$ cat src/rtl/rnm_pkg.sv
// rnm_pkg: shared state type, widths and helpers for rare_node_activity_monitor.
package rnm_pkg;

    // Monitor FSM states; the encoding is also exported on the debug port.
    typedef enum logic [1:0] {
        IDLE  = 2'd0,
        ARMED = 2'd1,
        ALERT = 2'd2
    } rnm_state_e;

    localparam int unsigned TOTAL_W = 16;   // alert_total width
    localparam int unsigned TS_W    = 32;   // timestamp width

    // Increment that sticks at all-ones instead of wrapping.
    function automatic logic [TOTAL_W-1:0] sat_inc_total(input logic [TOTAL_W-1:0] value);
        if (value == {TOTAL_W{1'b1}}) begin
            return value;
        end
        return value + 1'b1;
    endfunction

endpackage

$ cat src/rtl/rnm_edge_sync.sv
// rnm_edge_sync: two-stage sampling of the monitored node and 0->1 detection.
// act_o is high for one cycle after a rise has been captured in s1, so a level
// held high produces exactly one activation.
module rnm_edge_sync (
    input  logic clk_i,
    input  logic rst_ni,
    input  logic node_i,
    output logic act_o
);

    logic s1_q;
    logic s2_q;

    // Shift the node through s1 then s2 every clock.
    always_ff @(posedge clk_i or negedge rst_ni) begin
        if (!rst_ni) begin
            s1_q <= 1'b0;
            s2_q <= 1'b0;
        end else begin
            s1_q <= node_i;
            s2_q <= s1_q;
        end
    end

    assign act_o = s1_q & ~s2_q;

endmodule

$ cat src/rtl/rare_node_activity_monitor.sv
// rare_node_activity_monitor: counts rising edges of node I15645 over fixed
// windows of WIN_LEN cycles and raises a held alarm when a closing window
// reaches THRESH activations. The alarm stays up until alarm_ack.
// Optional feature macro: RNM_TIMESTAMP_EN adds a free-running cycle counter
// and the alarm_ts output captured on every ALERT entry.
//
// Windowing runs on every edge with mon_en=1; the edge that leaves IDLE is the
// win_cnt=0 edge of the first window. dbg_state exports the FSM state.
module rare_node_activity_monitor
    import rnm_pkg::*;
#(
    parameter int unsigned WIN_LEN = 256,
    parameter int unsigned THRESH  = 4,
    parameter int unsigned CNT_W   = 8
) (
    input  logic               I1470,
    input  logic               I1477,
    input  logic               I15645,
    input  logic               mon_en,
    input  logic               alarm_ack,
    output logic               alarm,
    output logic               win_done,
    output logic [CNT_W-1:0]   win_count,
    output logic [TOTAL_W-1:0] alert_total,
`ifdef RNM_TIMESTAMP_EN
    output logic [TS_W-1:0]    alarm_ts,
`endif
    output logic [1:0]         dbg_state
);

    localparam int unsigned      WIN_W    = (WIN_LEN > 1) ? $clog2(WIN_LEN) : 1;
    localparam logic [WIN_W-1:0] WIN_LAST = WIN_W'(WIN_LEN - 1);
    localparam logic [CNT_W-1:0] CNT_MAX  = {CNT_W{1'b1}};
    localparam logic [CNT_W-1:0] THRESH_C = CNT_W'(THRESH);

    rnm_state_e         state_q;
    logic               alarm_q;
    logic               win_done_q;
    logic [WIN_W-1:0]   win_cnt_q;
    logic [CNT_W-1:0]   act_cnt_q;
    logic [CNT_W-1:0]   act_cnt_d;
    logic [CNT_W-1:0]   win_count_q;
    logic [TOTAL_W-1:0] alert_total_q;
    logic               act;
    logic               win_close;
    logic               hit;

    rnm_edge_sync u_edge_sync (
        .clk_i  (I1470),
        .rst_ni (I1477),
        .node_i (I15645),
        .act_o  (act)
    );

    // Running count including this cycle's activation, saturated at all-ones.
    always_comb begin
        act_cnt_d = act_cnt_q;
        if (act && (act_cnt_q != CNT_MAX)) begin
            act_cnt_d = act_cnt_q + 1'b1;
        end
    end

    // An activation on the closing edge still belongs to the closing window.
    assign win_close = mon_en && (win_cnt_q == WIN_LAST);
    assign hit       = win_close && (act_cnt_d >= THRESH_C);

    // Monitor FSM with the alarm level registered alongside the state.
    always_ff @(posedge I1470 or negedge I1477) begin
        if (!I1477) begin
            state_q <= IDLE;
            alarm_q <= 1'b0;
        end else begin
            unique case (state_q)
                IDLE: begin
                    if (mon_en) begin
                        state_q <= ARMED;
                    end
                end
                ARMED: begin
                    if (!mon_en) begin
                        state_q <= IDLE;
                    end else if (hit) begin
                        state_q <= ALERT;
                        alarm_q <= 1'b1;
                    end
                end
                ALERT: begin
                    // A fresh hit on the ack edge keeps the alarm raised.
                    if (alarm_ack && !hit) begin
                        state_q <= mon_en ? ARMED : IDLE;
                        alarm_q <= 1'b0;
                    end
                end
                default: begin
                    state_q <= IDLE;
                    alarm_q <= 1'b0;
                end
            endcase
        end
    end

    // Window position, activation count, window result and alert tally.
    always_ff @(posedge I1470 or negedge I1477) begin
        if (!I1477) begin
            win_cnt_q     <= '0;
            act_cnt_q     <= '0;
            win_count_q   <= '0;
            win_done_q    <= 1'b0;
            alert_total_q <= '0;
        end else begin
            win_done_q <= 1'b0;
            if (!mon_en) begin
                win_cnt_q <= '0;
                act_cnt_q <= '0;
            end else if (win_close) begin
                win_cnt_q   <= '0;
                act_cnt_q   <= '0;
                win_count_q <= act_cnt_d;
                win_done_q  <= 1'b1;
                if (hit) begin
                    alert_total_q <= sat_inc_total(alert_total_q);
                end
            end else begin
                win_cnt_q <= win_cnt_q + 1'b1;
                act_cnt_q <= act_cnt_d;
            end
        end
    end

`ifdef RNM_TIMESTAMP_EN
    logic [TS_W-1:0] ts_cnt_q;
    logic [TS_W-1:0] alarm_ts_q;

    // Free-running cycle counter; snapshot it only on ARMED->ALERT entry.
    always_ff @(posedge I1470 or negedge I1477) begin
        if (!I1477) begin
            ts_cnt_q   <= '0;
            alarm_ts_q <= '0;
        end else begin
            ts_cnt_q <= ts_cnt_q + 1'b1;
            if ((state_q == ARMED) && hit) begin
                alarm_ts_q <= ts_cnt_q;
            end
        end
    end

    assign alarm_ts = alarm_ts_q;
`endif

    assign alarm       = alarm_q;
    assign win_done    = win_done_q;
    assign win_count   = win_count_q;
    assign alert_total = alert_total_q;
    assign dbg_state   = state_q;

endmodule

$ cat config.mk
export PLATFORM = ihp-sg13g2
export DESIGN_NAME = rare_node_activity_monitor
export DESIGN_NICKNAME = d
export VERILOG_FILES = /design/src/rtl/rnm_pkg.sv /design/src/rtl/rnm_edge_sync.sv /design/src/rtl/rare_node_activity_monitor.sv
export SDC_FILE = /design/constraint.sdc
export NUM_CORES = 1
export LEC_CHECK = 0
export ABC_AREA = 1
export BUFFER_PORTS_ARGS = -buffer_cell sg13g2_buf_2
export CAP_MARGIN = 40
export CORE_MARGIN = 20
export CORE_UTILIZATION = 35
export DETAILED_ROUTE_END_ITERATION = 10
export PLACE_DENSITY_LB_ADDON = 0.15
export SKIP_LAST_GASP = 1
export SLEW_MARGIN = 10
export SYNTH_ARGS = -nofsm -noshare
export SYNTH_HDL_FRONTEND = slang
export SYNTH_SLANG_ARGS = --single-unit
$ cat constraint.sdc
create_clock -name I1470 -period 2.05 [get_ports I1470]
set_input_delay 0.1025 -clock I1470 [delete_from_list [all_inputs] [get_ports I1470]]
set_output_delay 0.1025 -clock I1470 [all_outputs]
set_load 0.01 [all_outputs]
==> summary.txt, run 1 <==
Clocking
  • CTS Buf Count: 9
  • Clock tree buffer depth: 2
  • TritonCTS clock tree: built
  • Root Buffer: buf_4
  • Htree depth: 3
  • CTS clk-pin slew, worst paths: 40 ps
  • CTS Sinks: 46
  • Worst-Skew Late Latency: 230 ps

Floorplanning
  • Io pins: 33
  • Die W: 146 um
  • Core Region: 0.0108 mm^2
  • Die H: 146 um
  • N_taps: 0
  • Site Rows: 27
  • Die Footprint: 0.0213 mm^2
  • Initial Utilization: 36.5%

Setup path
  • Buf/Inv on CP: 2
  • Startpoint types: flop
  • WS Path Type: reg -> reg
  • R2R Path Start: alert_total[0]$_DFFE_PN0P_
  • Top cell family by delay on the critical path: simple AND/OR/NAND/NOR gates
  • Flop2flop setup slack: 220 ps
  • Crit path capture type: flop
  • CP startpoint: alert_total[0]$_DFFE_PN0P_
  • Worst path slowest cell: dfrbpq_1
  • Crit path max fanout: 8
  • CP Data Arrival Time: 1950 ps
  • Worst-path cell chain: nand3_1 -> nor2b_2 -> nand2_2 -> nor2b_2 -> nand2_2 -> nor3_2 -> nand4_1 -> nor3_2 -> nand3_1 -> buf_1 -> buf_1 -> nand3_1 -> nand2_1
  • Worst EP required: ~2200 ps
  • CP most frequent cell: nand3_1
  • Max incr delay on CP: between 200 and 250 ps

Routing
  • DRT iter0 DRCs: 38
  • Routed length per placed instance: 20.7 um
  • Final wirelength: 6190 um
  • Vias/cell: roughly 5.3
  • TritonRoute pass-1 iters: 4
  • Routed via count: about 1600
  • Post-route DRC: 0
  • Wire length on Metal4: 32 um
  • Metal3 routed wirelength: 2710 um
  • Wl on Metal2: between 3000 and 4000 um
  • Post-route ant nets: 0

Cells and area
  • Commonest cells after routing, fill and taps aside: nand2_1, dfrbpq_1, buf_2, nor2_1, inv_1
  • Finished Layout Cells: 299
  • Fin util: 41.7%
  • Share of cells above drive strength 1: 18.1%
  • Final non-filler cell area: between 0.004 and 0.005 mm^2
  • Area grow syn2layout: 14.1%
  • Nets: 304
  • Diodes inserted: 0
  • Commonest non-fill, non-tap cell in the layout: nand2_1

Synthesis
  • Area leader, netlist: dfrbpq_1
  • Post-Syn Nets: 246
  • Post-synth top area share: a little under three fifths
  • Mapped Area: ~0.0039 mm^2
  • Yosys warnings: 1
  • Synth Register Bits: 46
  • Sequential-to-total area share from yosys stat: 57.2%
  • Synthesized area per cell: between 15 and 20 um^2
  • Mapped Cells: 241
  • Yosys cell types: 21
  • Main area contributors after synthesis: dfrbpq_1, nand2_1, nor2_1, nand3_1, xnor2_1

Place
  • Placer congestion estimate: ~0.49
  • IO Port Bufs: 32
  • Placed Cells: 284
  • Final HPWL from detailed placement: 4790 um
  • Cell Area, Placed: 0.00431 mm^2

STA
  • Fin. max-slew vios: 0
  • Clk_skew: 4.55 ps
  • Max-slew headroom: about nine tenths
  • Max-fanout violation count: 0
  • Minimum clock period: between 1500 and 2000 ps
  • Final Cycle Share: 89.3%
  • Max frequency: 546 MHz
  • Final setup viols: 0
  • Worst slew pin tran: between 200 and 250 ps
  • Endpoints failing hold: 0
  • Fin Setup TNS: 0 ps
  • RSZ-0062 raised after global routing: false

Global route
  • First-pass GRT wire length: 9890 um
  • Total GRT Usage: just over 4%
  • Gr ovfl total: 0
  • Vias in the first global route: 1670
  • Largest net degree at the start of global routing: 9
  • Antenna violations before repair: 0

Job
  • Maxcap violations: 0

Power
  • Peak supply drop: 3.16 mV
  • PwrDens: roughly 380 mW/mm^2
  • Tot Pwr: 1.70 mW
  • Lkg Pwr: about 410 nW

Run status
  • Outcome: complete, no violations

Min path
  • Type of the most critical hold path: in -> reg
  • Hold_sp: mon_en
-- tightest hold or removal path, cell delays in order --
cell	delay (ps)
buf_2	80
o21ai_1	50
a21oi_1	30
-- layout make-up --
class                   count  area, um^2
fillers                   687        6290
flip-flops and latches     46        2250
multi-input cells         168        1510
repair buffers             52         470
clock buffers               9         131
inverters                  22         122
clock inverters             2        10.9
-- worst paths after layout --
kind                                                to  depth (start not counted)
max                        alert_total[13]$_DFFE_PN0P_                         13
min                             win_cnt_q[6]$_DFF_PN0_                          3
max reg2reg                alert_total[13]$_DFFE_PN0P_                         13
min reg2reg                 u_edge_sync.s2_q$_DFF_PN0_                          0
max in group asynchronous       act_cnt_q[6]$_DFF_PN0_                          3
min in group asynchronous   alert_total[1]$_DFFE_PN0P_                          1
-- through the flow --
stage / hold slack (ps) / setup WS, ps
2_1_floorplan: 135 / 374
3_3_place_gp: 195 / 195
3_5_place_dp: 195 / 129
4_1_cts: 62.0 / 123
5_1_grt: 65.7 / 21.3
6_report: 69.3 / 219
-- power breakdown --
part | internal, mW | switching (mW) | total, mW
clock network | 0.164 | 0.189 | 0.353
registers | 1.24 | 0.0166 | 1.26
logic | 0.0372 | 0.0557 | 0.0929
-- per-layer routing --
layer / global-route usage (%) / share of wire [%]
Metal2: 9.78 / 56
Metal4: 0 / 0.52
Metal5: 0 / 0
Metal3: 6.97 / 44
-- cell usage after synthesis, drive strengths merged --
library cell   n
buf            5
nand4          4
nor3           9
nand2b         5
nor2b          3
nand3         22
a21oi         16
dfrbpq        46
xnor2         11
nand2         58
o21ai          2
xor2           6
nor2          31
and2           1
inv           22
-- timing repair --
item                                    CTS  global route
hold endpoints to repair                  1             0
setup buffers                             0             3
endpoints found under the setup margin    0             8
gates resized for setup                   0             0
hold buffers                              1             0
-- sequential cells by signal, summed over array words and instances (netlist names) --
name and cells:
alarm 1, win_cnt_q 8, u_edge_sync.s1_q 1, u_edge_sync.s2_q 1, alert_total 16, act_cnt_q 8
win_count 8, dbg_state 2, win_done 1
-- cells by family (layout without fill, tap and decap cells) --
family / after synthesis / count (layout) / synth area share, %
simple gates: 133 / 133 / 27.8
flops: 46 / 46 / 57.2
buf+inv: 27 / 85 / 4.52
compound gates: 18 / 18 / 4.15
xor+xnor: 17 / 17 / 6.27
(Power assumes the default switching activity.)
==> run 2, diff against run 1 <==
Settings changed: CTS_BUF_LIST set to sg13g2_buf_2.
==> run 2 against run 1 <==
Cell count unchanged; via count up 0.89%; die area unchanged; register-to-register slack about the same; core utilization down 0.45 points; clock skew up 4.5 ps; worst hold slack worse by 31 ps; global-route usage about the same; combinational power about the same; sequential power about the same; clock-buffer cell count unchanged; maximum frequency down 0.30%; largest power group unchanged.
==> summary.txt, run 2 (synthesis gave the netlist of run 1 again) <==
Run status
  • Outcome: complete, no violations

Global route
  • Largest net degree at the start of global routing: 9
  • Antenna violations before repair: 0
  • Vias in the first global route: 1674
  • Total GRT Usage: about 4.1%
  • First-pass GRT wire length: 9910 um
  • Gr ovfl total: 0

STA
  • Fin Hold WS: 38.4 ps
  • Max-slew headroom: 91.0%
  • Worst slew pin tran: between 200 and 250 ps
  • Final setup viols: 0
  • Clk_skew: 9.01 ps
  • Max frequency: ~540 MHz
  • Minimum clock period: 1840 ps
  • Max-fanout violation count: 0
  • Endpoints failing hold: 0
  • Fin Setup TNS: 0 ps
  • Final Cycle Share: about 90%
  • RSZ-0062 raised after global routing: false
  • Fin. max-slew vios: 0

Clocking
  • CTS Sinks: 46
  • TritonCTS clock tree: built
  • CTS Buf Count: 9
  • Post-cts resize count: 0
  • Htree depth: 3
  • CTS clk-pin slew, worst paths: 60 ps
  • Worst-Skew Late Latency: approximately 260 ps
  • Root Buffer: buf_2
  • Clock tree buffer depth: 2

Cells and area
  • Area grow syn2layout: 12.9%
  • Max reg flops: 16
  • Share of cells above drive strength 1: 18.1%
  • Commonest non-fill, non-tap cell in the layout: nand2_1
  • Commonest cells after routing, fill and taps aside: nand2_1, dfrbpq_1, buf_2, nor2_1, inv_1
  • Layout fillers: roughly 700
  • Nets: about 300
  • Diodes inserted: 0

Job
  • Maxcap violations: 0

Routing
  • DRT iter0 DRCs: 37
  • Wl on Metal2: roughly 3400 um
  • TritonRoute pass-1 iters: 4
  • Routed via count: around 1600
  • Final wirelength: 6200 um
  • Post-route ant nets: 0
  • Wire length on Metal4: between 20 and 30 um
  • Metal3 routed wirelength: 2740 um
  • Vias/cell: around 5.3
  • Post-route DRC: 0
  • Routed length per placed instance: 20.7 um

Setup path
  • Buf/Inv on CP: 2
  • Top cell family by delay on the critical path: simple AND/OR/NAND/NOR gates
  • Crit path max fanout: 8
  • Worst EP required: between 2000 and 2500 ps
  • CP most frequent cell: nand3_1
  • Worst-path cell chain: nand3_1 -> nor2b_2 -> nand2_2 -> nor2b_2 -> nand2_2 -> nor3_2 -> nand4_1 -> nor3_2 -> nand3_1 -> buf_1 -> buf_1 -> nand3_1 -> nand2_1
  • CP Data Arrival Time: slightly below 2000 ps
  • Startpoint types: flop
  • Worst path slowest cell: dfrbpq_1
  • Crit path capture type: flop
  • WS Path Type: reg -> reg
  • Max incr delay on CP: 250 ps

Min path
  • Type of the most critical hold path: in -> reg

Floorplanning
  • Initial Utilization: 36.5%
  • Die Footprint: 0.0213 mm^2
  • Site Rows: 27
  • Io pins: 33
  • Core Region: 0.0108 mm^2
  • Die H: 146 um
  • N_taps: 0
  • Die W: 146 um

Place
  • Placer congestion estimate: 0.486
  • IO Port Bufs: 32
  • Final HPWL from detailed placement: 4790 um

Power
  • Peak supply drop: 3.15 mV
  • Lkg Pwr: between 400 and 500 nW
  • PwrDens: between 300 and 400 mW/mm^2
[run 2: cell count changes in the layout (fill, tap and decap cells not counted)]
cell / before / now
buf_2: 33 / 42
buf_4: 10 / 1
[run 2: repair_timing]
action	CTS	global route
hold buffers	1	0
setup buffers	0	3
hold endpoints to repair	1	0
endpoints found under the setup margin	0	8
[run 2: worst register-to-register path: cells and delay by family, from the launching register on]
| family | cells | stage delay (ps) |
|---|---|---|
| simple gates | 11 | 1180 |
| buf+inv | 2 | 300 |
| flops | 1 | 250 |
[run 2: final timing paths]
kind,start,end,slack [ps],cells past startpoint
setup / recovery,alert_total[0]$_DFFE_PN0P_,alert_total[13]$_DFFE_PN0P_,210,13
hold / removal,mon_en,win_cnt_q[6]$_DFF_PN0_,40,3
setup reg to reg,alert_total[0]$_DFFE_PN0P_,alert_total[13]$_DFFE_PN0P_,210,13
hold reg to reg,u_edge_sync.s1_q$_DFF_PN0_,u_edge_sync.s2_q$_DFF_PN0_,220,0
max in group asynchronous,I1477,act_cnt_q[6]$_DFF_PN0_,1480,3
min in group asynchronous,I1477,alert_total[1]$_DFFE_PN0P_,50,1
[run 2: power breakdown]
| part | total [mW] | switching (mW) | internal, mW |
|---|---|---|---|
| sequential | 1.25 | 0.0166 | 1.23 |
| clock | 0.273 | 0.183 | 0.0898 |
| combinational | 0.0931 | 0.0559 | 0.0372 |
[run 2: per-layer routing]
metal / GRT usage, % / vias up / share of wire (%)
Metal3: 6.97 / 10 / 44
Metal5: 0 / - / 0
Metal1: - / 923 / -
Metal2: 9.81 / 659 / 55
Metal4: 0 / 0 / 0.45
[run 2: cell type report]
cell class	count	area, um^2	area share, %
repair buffers	52	470	10.6
inverters	22	122	2.74
multi-input cells	168	1510	33.9
clock inverters	2	10.9	0.245
clock buffers	9	81.6	1.84
flip-flops and latches	46	2250	50.7
[run 2: through the flow]
stage / cell area [um^2] / utilization (%) / std cells / setup slack [ps] / power (mW)
6_report: 4440 / 41.2 / 299 / 213 / 1.62
5_1_grt: 4440 / 41.2 / 299 / 22.9 / 1.67
4_1_cts: 4420 / 41.0 / 296 / 120 / 1.63
3_5_place_dp: 4310 / 40.0 / 284 / 129 / 1.37
3_3_place_gp: 4310 / 40.0 / 284 / 195 / 1.37
2_1_floorplan: 3940 / - / 241 / 374 / 1.32
==> run 3, diff against run 2 <==
Settings changed: SYNTH_HIERARCHICAL set to 1.
==> run 3 against run 2 <==
Synthesized cell count is 2.1% lower; sequential power about the same; non-clock buffer count is 6 lower; critical path type unchanged; critical path depth is 4 higher; worst hold slack worse by 6.7 ps; sequential share of layout area increased by 0.78 points; clock-buffer cell count is the same; combinational power increased by 5.2%; final area down 1.5%; core utilization down 0.62 points; critical endpoint is now alert_total[8]$_DFFE_PN0P_; die area up 0.14%; sequential cell count stayed put.
==> summary.txt, run 3 <==
Run status
  • Outcome: complete, no violations

STA
  • Max-slew headroom: 90.0%
  • Minimum clock period: 1810 ps
  • Final Cycle Share: 88.3%
  • Final setup viols: 0
  • Clk_skew: 10.5 ps
  • RSZ-0062 raised after global routing: false
  • Fin. max-slew vios: 0
  • Max frequency: 552 MHz
  • Max-fanout violation count: 0
  • Endpoints failing hold: 0
  • Fin Setup TNS: 0 ps
  • Worst slew pin tran: approximately 250 ps

Synthesis
  • Post-Syn Nets: 241
  • Mapped Cells: ~240
  • Area leader, netlist: dfrbpq_1
  • Post-synth top area share: 57.1%
  • Top_reg_cell synth: dfrbpq_1
  • Commonest cells in the netlist: dfrbpq_1, nand2_1, nor2_1
  • Mapped Area: slightly below 0.004 mm^2
  • Synthesized area per cell: 16.7 um^2
  • Main area contributors after synthesis: dfrbpq_1, nand2_1, xnor2_1, nor2_1, a21oi_1
  • Yosys cell types: 22
  • Most common cell in the netlist: dfrbpq_1
  • Sequential-to-total area share from yosys stat: 57.1%
  • Yosys warnings: 4
  • Synth Register Bits: 46

Setup path
  • Reg2Reg Capture Point: alert_total[8]$_DFFE_PN0P_
  • Startpoint types: flop
  • Max incr delay on CP: 240 ps
  • WS Path Type: reg -> reg
  • R2R Path Start: alert_total[0]$_DFFE_PN0P_
  • Top cell family by delay on the critical path: simple AND/OR/NAND/NOR gates
  • CP Data Arrival Time: 1940 ps
  • Flop2flop setup slack: 240 ps
  • Worst-path cell chain: nand2_1 -> nor2_2 -> nand2_2 -> nor2_2 -> nand2_2 -> nor2_2 -> nand2_2 -> nor2_2 -> nand2_2 -> nor2_2 -> nand2_2 -> nor3_2 -> nand2b_2 -> nand2_2 -> buf_1 -> nand2_1 -> o21ai_1
  • Crit path capture type: flop
  • Crit path max fanout: 8
  • Worst EP required: 2180 ps
  • CP most frequent cell: nand2_2
  • Buf/Inv on CP: 1
  • Worst path slowest cell: dfrbpq_1
  • R2R cell count: 17

Power
  • Cell internal pwr: 1.36 mW
  • PwrDens: 373 mW/mm^2
  • Combinational fraction of design power: 6.0%
  • Sw Share: 16.6%
  • Peak supply drop: 1.60 mV
  • Clock Power Share: 17.3%
  • Lkg Pwr: around 410 nW
  • Switch Pwr: 271 uW
  • Sequential fraction of design power: around three quarters

Min path
  • Hold_sp: mon_en
  • Worst Hold Endpoint: win_cnt_q[6]$_DFF_PN0_
  • Type of the most critical hold path: in -> reg
  • Hold path cells: 3

Place
  • IO Port Bufs: 32
  • Placer congestion estimate: around 0.49
  • Final HPWL from detailed placement: 4760 um
  • Placed Cells: 277

Job
  • Maxcap violations: 0

Global route
  • First-pass GRT wire length: between 9000 and 10000 um
  • Vias in the first global route: around 1700
  • Largest net degree at the start of global routing: 9
  • Total GRT Usage: 4.13%
  • Gr ovfl total: 0
  • Antenna violations before repair: 0

Floorplanning
  • Die Footprint: ~0.021 mm^2
  • Die W: 146 um
  • Io pins: 33
  • Die H: 146 um
  • Initial Utilization: 36.6%
  • N_taps: 0
  • Core Region: 0.0108 mm^2
  • Site Rows: 27

Routing
  • Post-route DRC: 0
  • Final wirelength: 6080 um
  • Routed via count: between 1500 and 2000
  • DRT iter0 DRCs: 68
  • Post-route ant nets: 0
  • Routed length per placed instance: 21.0 um
  • TritonRoute pass-1 iters: 4
  • Vias/cell: 5.29

Cells and area
  • Commonest cells after routing, fill and taps aside: dfrbpq_1, buf_2, nand2_1, nor2_1, inv_1
  • Share of cells above drive strength 1: 23.9%
  • Commonest non-fill, non-tap cell in the layout: dfrbpq_1
  • Nets: a little under 300
  • Diodes inserted: 0
  • Area grow syn2layout: 10.9%
  • Max reg flops: 16
  • Finished Layout Cells: 289
  • Layout fillers: 693

Clocking
  • Clock tree buffer depth: 2
  • Htree depth: 3
  • CTS Sinks: 46
  • Root Buffer: buf_2
  • TritonCTS clock tree: built
  • CTS Buf Count: 9
  • Worst-Skew Late Latency: 260 ps
  • CTS clk-pin slew, worst paths: 70 ps
  • Post-cts resize count: 0
==> run 3: cell types whose count changed in the layout (fill, tap and decap cells not counted), moves of 6 or more <==
cell / delta
nand2_1: -14
o21ai_1: +13
nand2_2: +8
xnor2_1: +6
nor2_2: +6
nand3_1: -16
==> run 3: per-layer routing <==
metal   GRT usage [%]  routed length [um]  share of wire (%)  up-vias
Metal5              0                   0                  0        -
Metal4              0                  40               0.66        0
Metal3           6.76                2690                 44        8
Metal2           10.2                3350                 55      640
Metal1              -                   -                  -      882
==> run 3: tightest hold or removal path, stage by stage <==
cell     delay [ps]
buf_2            80
o21ai_1          50
a21oi_1          30
==> run 3: worst max path at each step <==
stage | from | to | depth (start not counted)
final | alert_total[0]$_DFFE_PN0P_ | alert_total[8]$_DFFE_PN0P_ | 17
after detailed placement | alert_total[0]$_DFFE_PN0P_ | alert_total[8]$_DFFE_PN0P_ | 17
after global placement | alert_total[1]$_DFFE_PN0P_ | alert_total[7]$_DFFE_PN0P_ | 17
after global routing | alert_total[0]$_DFFE_PN0P_ | alert_total[8]$_DFFE_PN0P_ | 17
after floorplan | alert_total[0]$_DFFE_PN0P_ | alert_total[11]$_DFFE_PN0P_ | 17
after CTS | alert_total[0]$_DFFE_PN0P_ | alert_total[8]$_DFFE_PN0P_ | 17
==> run 3: cells by family (layout without fill, tap and decap cells) <==
family / after synthesis / in the layout / synth area share [%]
and+or+nand+nor: 109 / 109 / 23.4
DFF: 46 / 46 / 57.1
buffers and inverters: 33 / 86 / 5.98
AOI/OAI and AO/OA: 30 / 30 / 6.90
xor gates and xnor gates: 18 / 18 / 6.62
==> run 3: power groups by stage <==
stage,logic [mW],clock network (mW),registers [mW]
6_report,0.0979,0.283,1.25
5_1_grt,0.112,0.333,1.25
4_1_cts,0.0995,0.301,1.25
3_5_place_dp,0.0973,0,1.28
3_3_place_gp,0.0957,0,1.28
2_1_floorplan,0.0454,0,1.28
==> run 3: final cells by class <==
class / count / area [um^2] / area share [%]
inverters: 29 / 174 / 3.98
clock buffers: 9 / 81.6 / 1.87
multi-input cells: 157 / 1460 / 33.3
repair buffers: 46 / 401 / 9.16
flip-flops and latches: 46 / 2250 / 51.5
clock inverters: 2 / 10.9 / 0.249
==> run 3: stage by stage <==
step                      hold WS [ps]  setup slack (ps)  power, mW  util [%]  cell area (um^2)
after floorplan                    135               461       1.32         -              3940
after global placement             195               306       1.37      39.6              4270
after detailed placement           194               230       1.37      39.6              4270
after CTS                         19.2               197       1.65      40.6              4380
after global routing              4.18              35.3       1.70      40.6              4380
final                             31.7               239       1.63      40.6              4380
==> run 3: timing repair <==
item,4_1_cts,5_1_grt
hold buffers,1,0
hold endpoints to repair,1,0
setup buffers,0,0
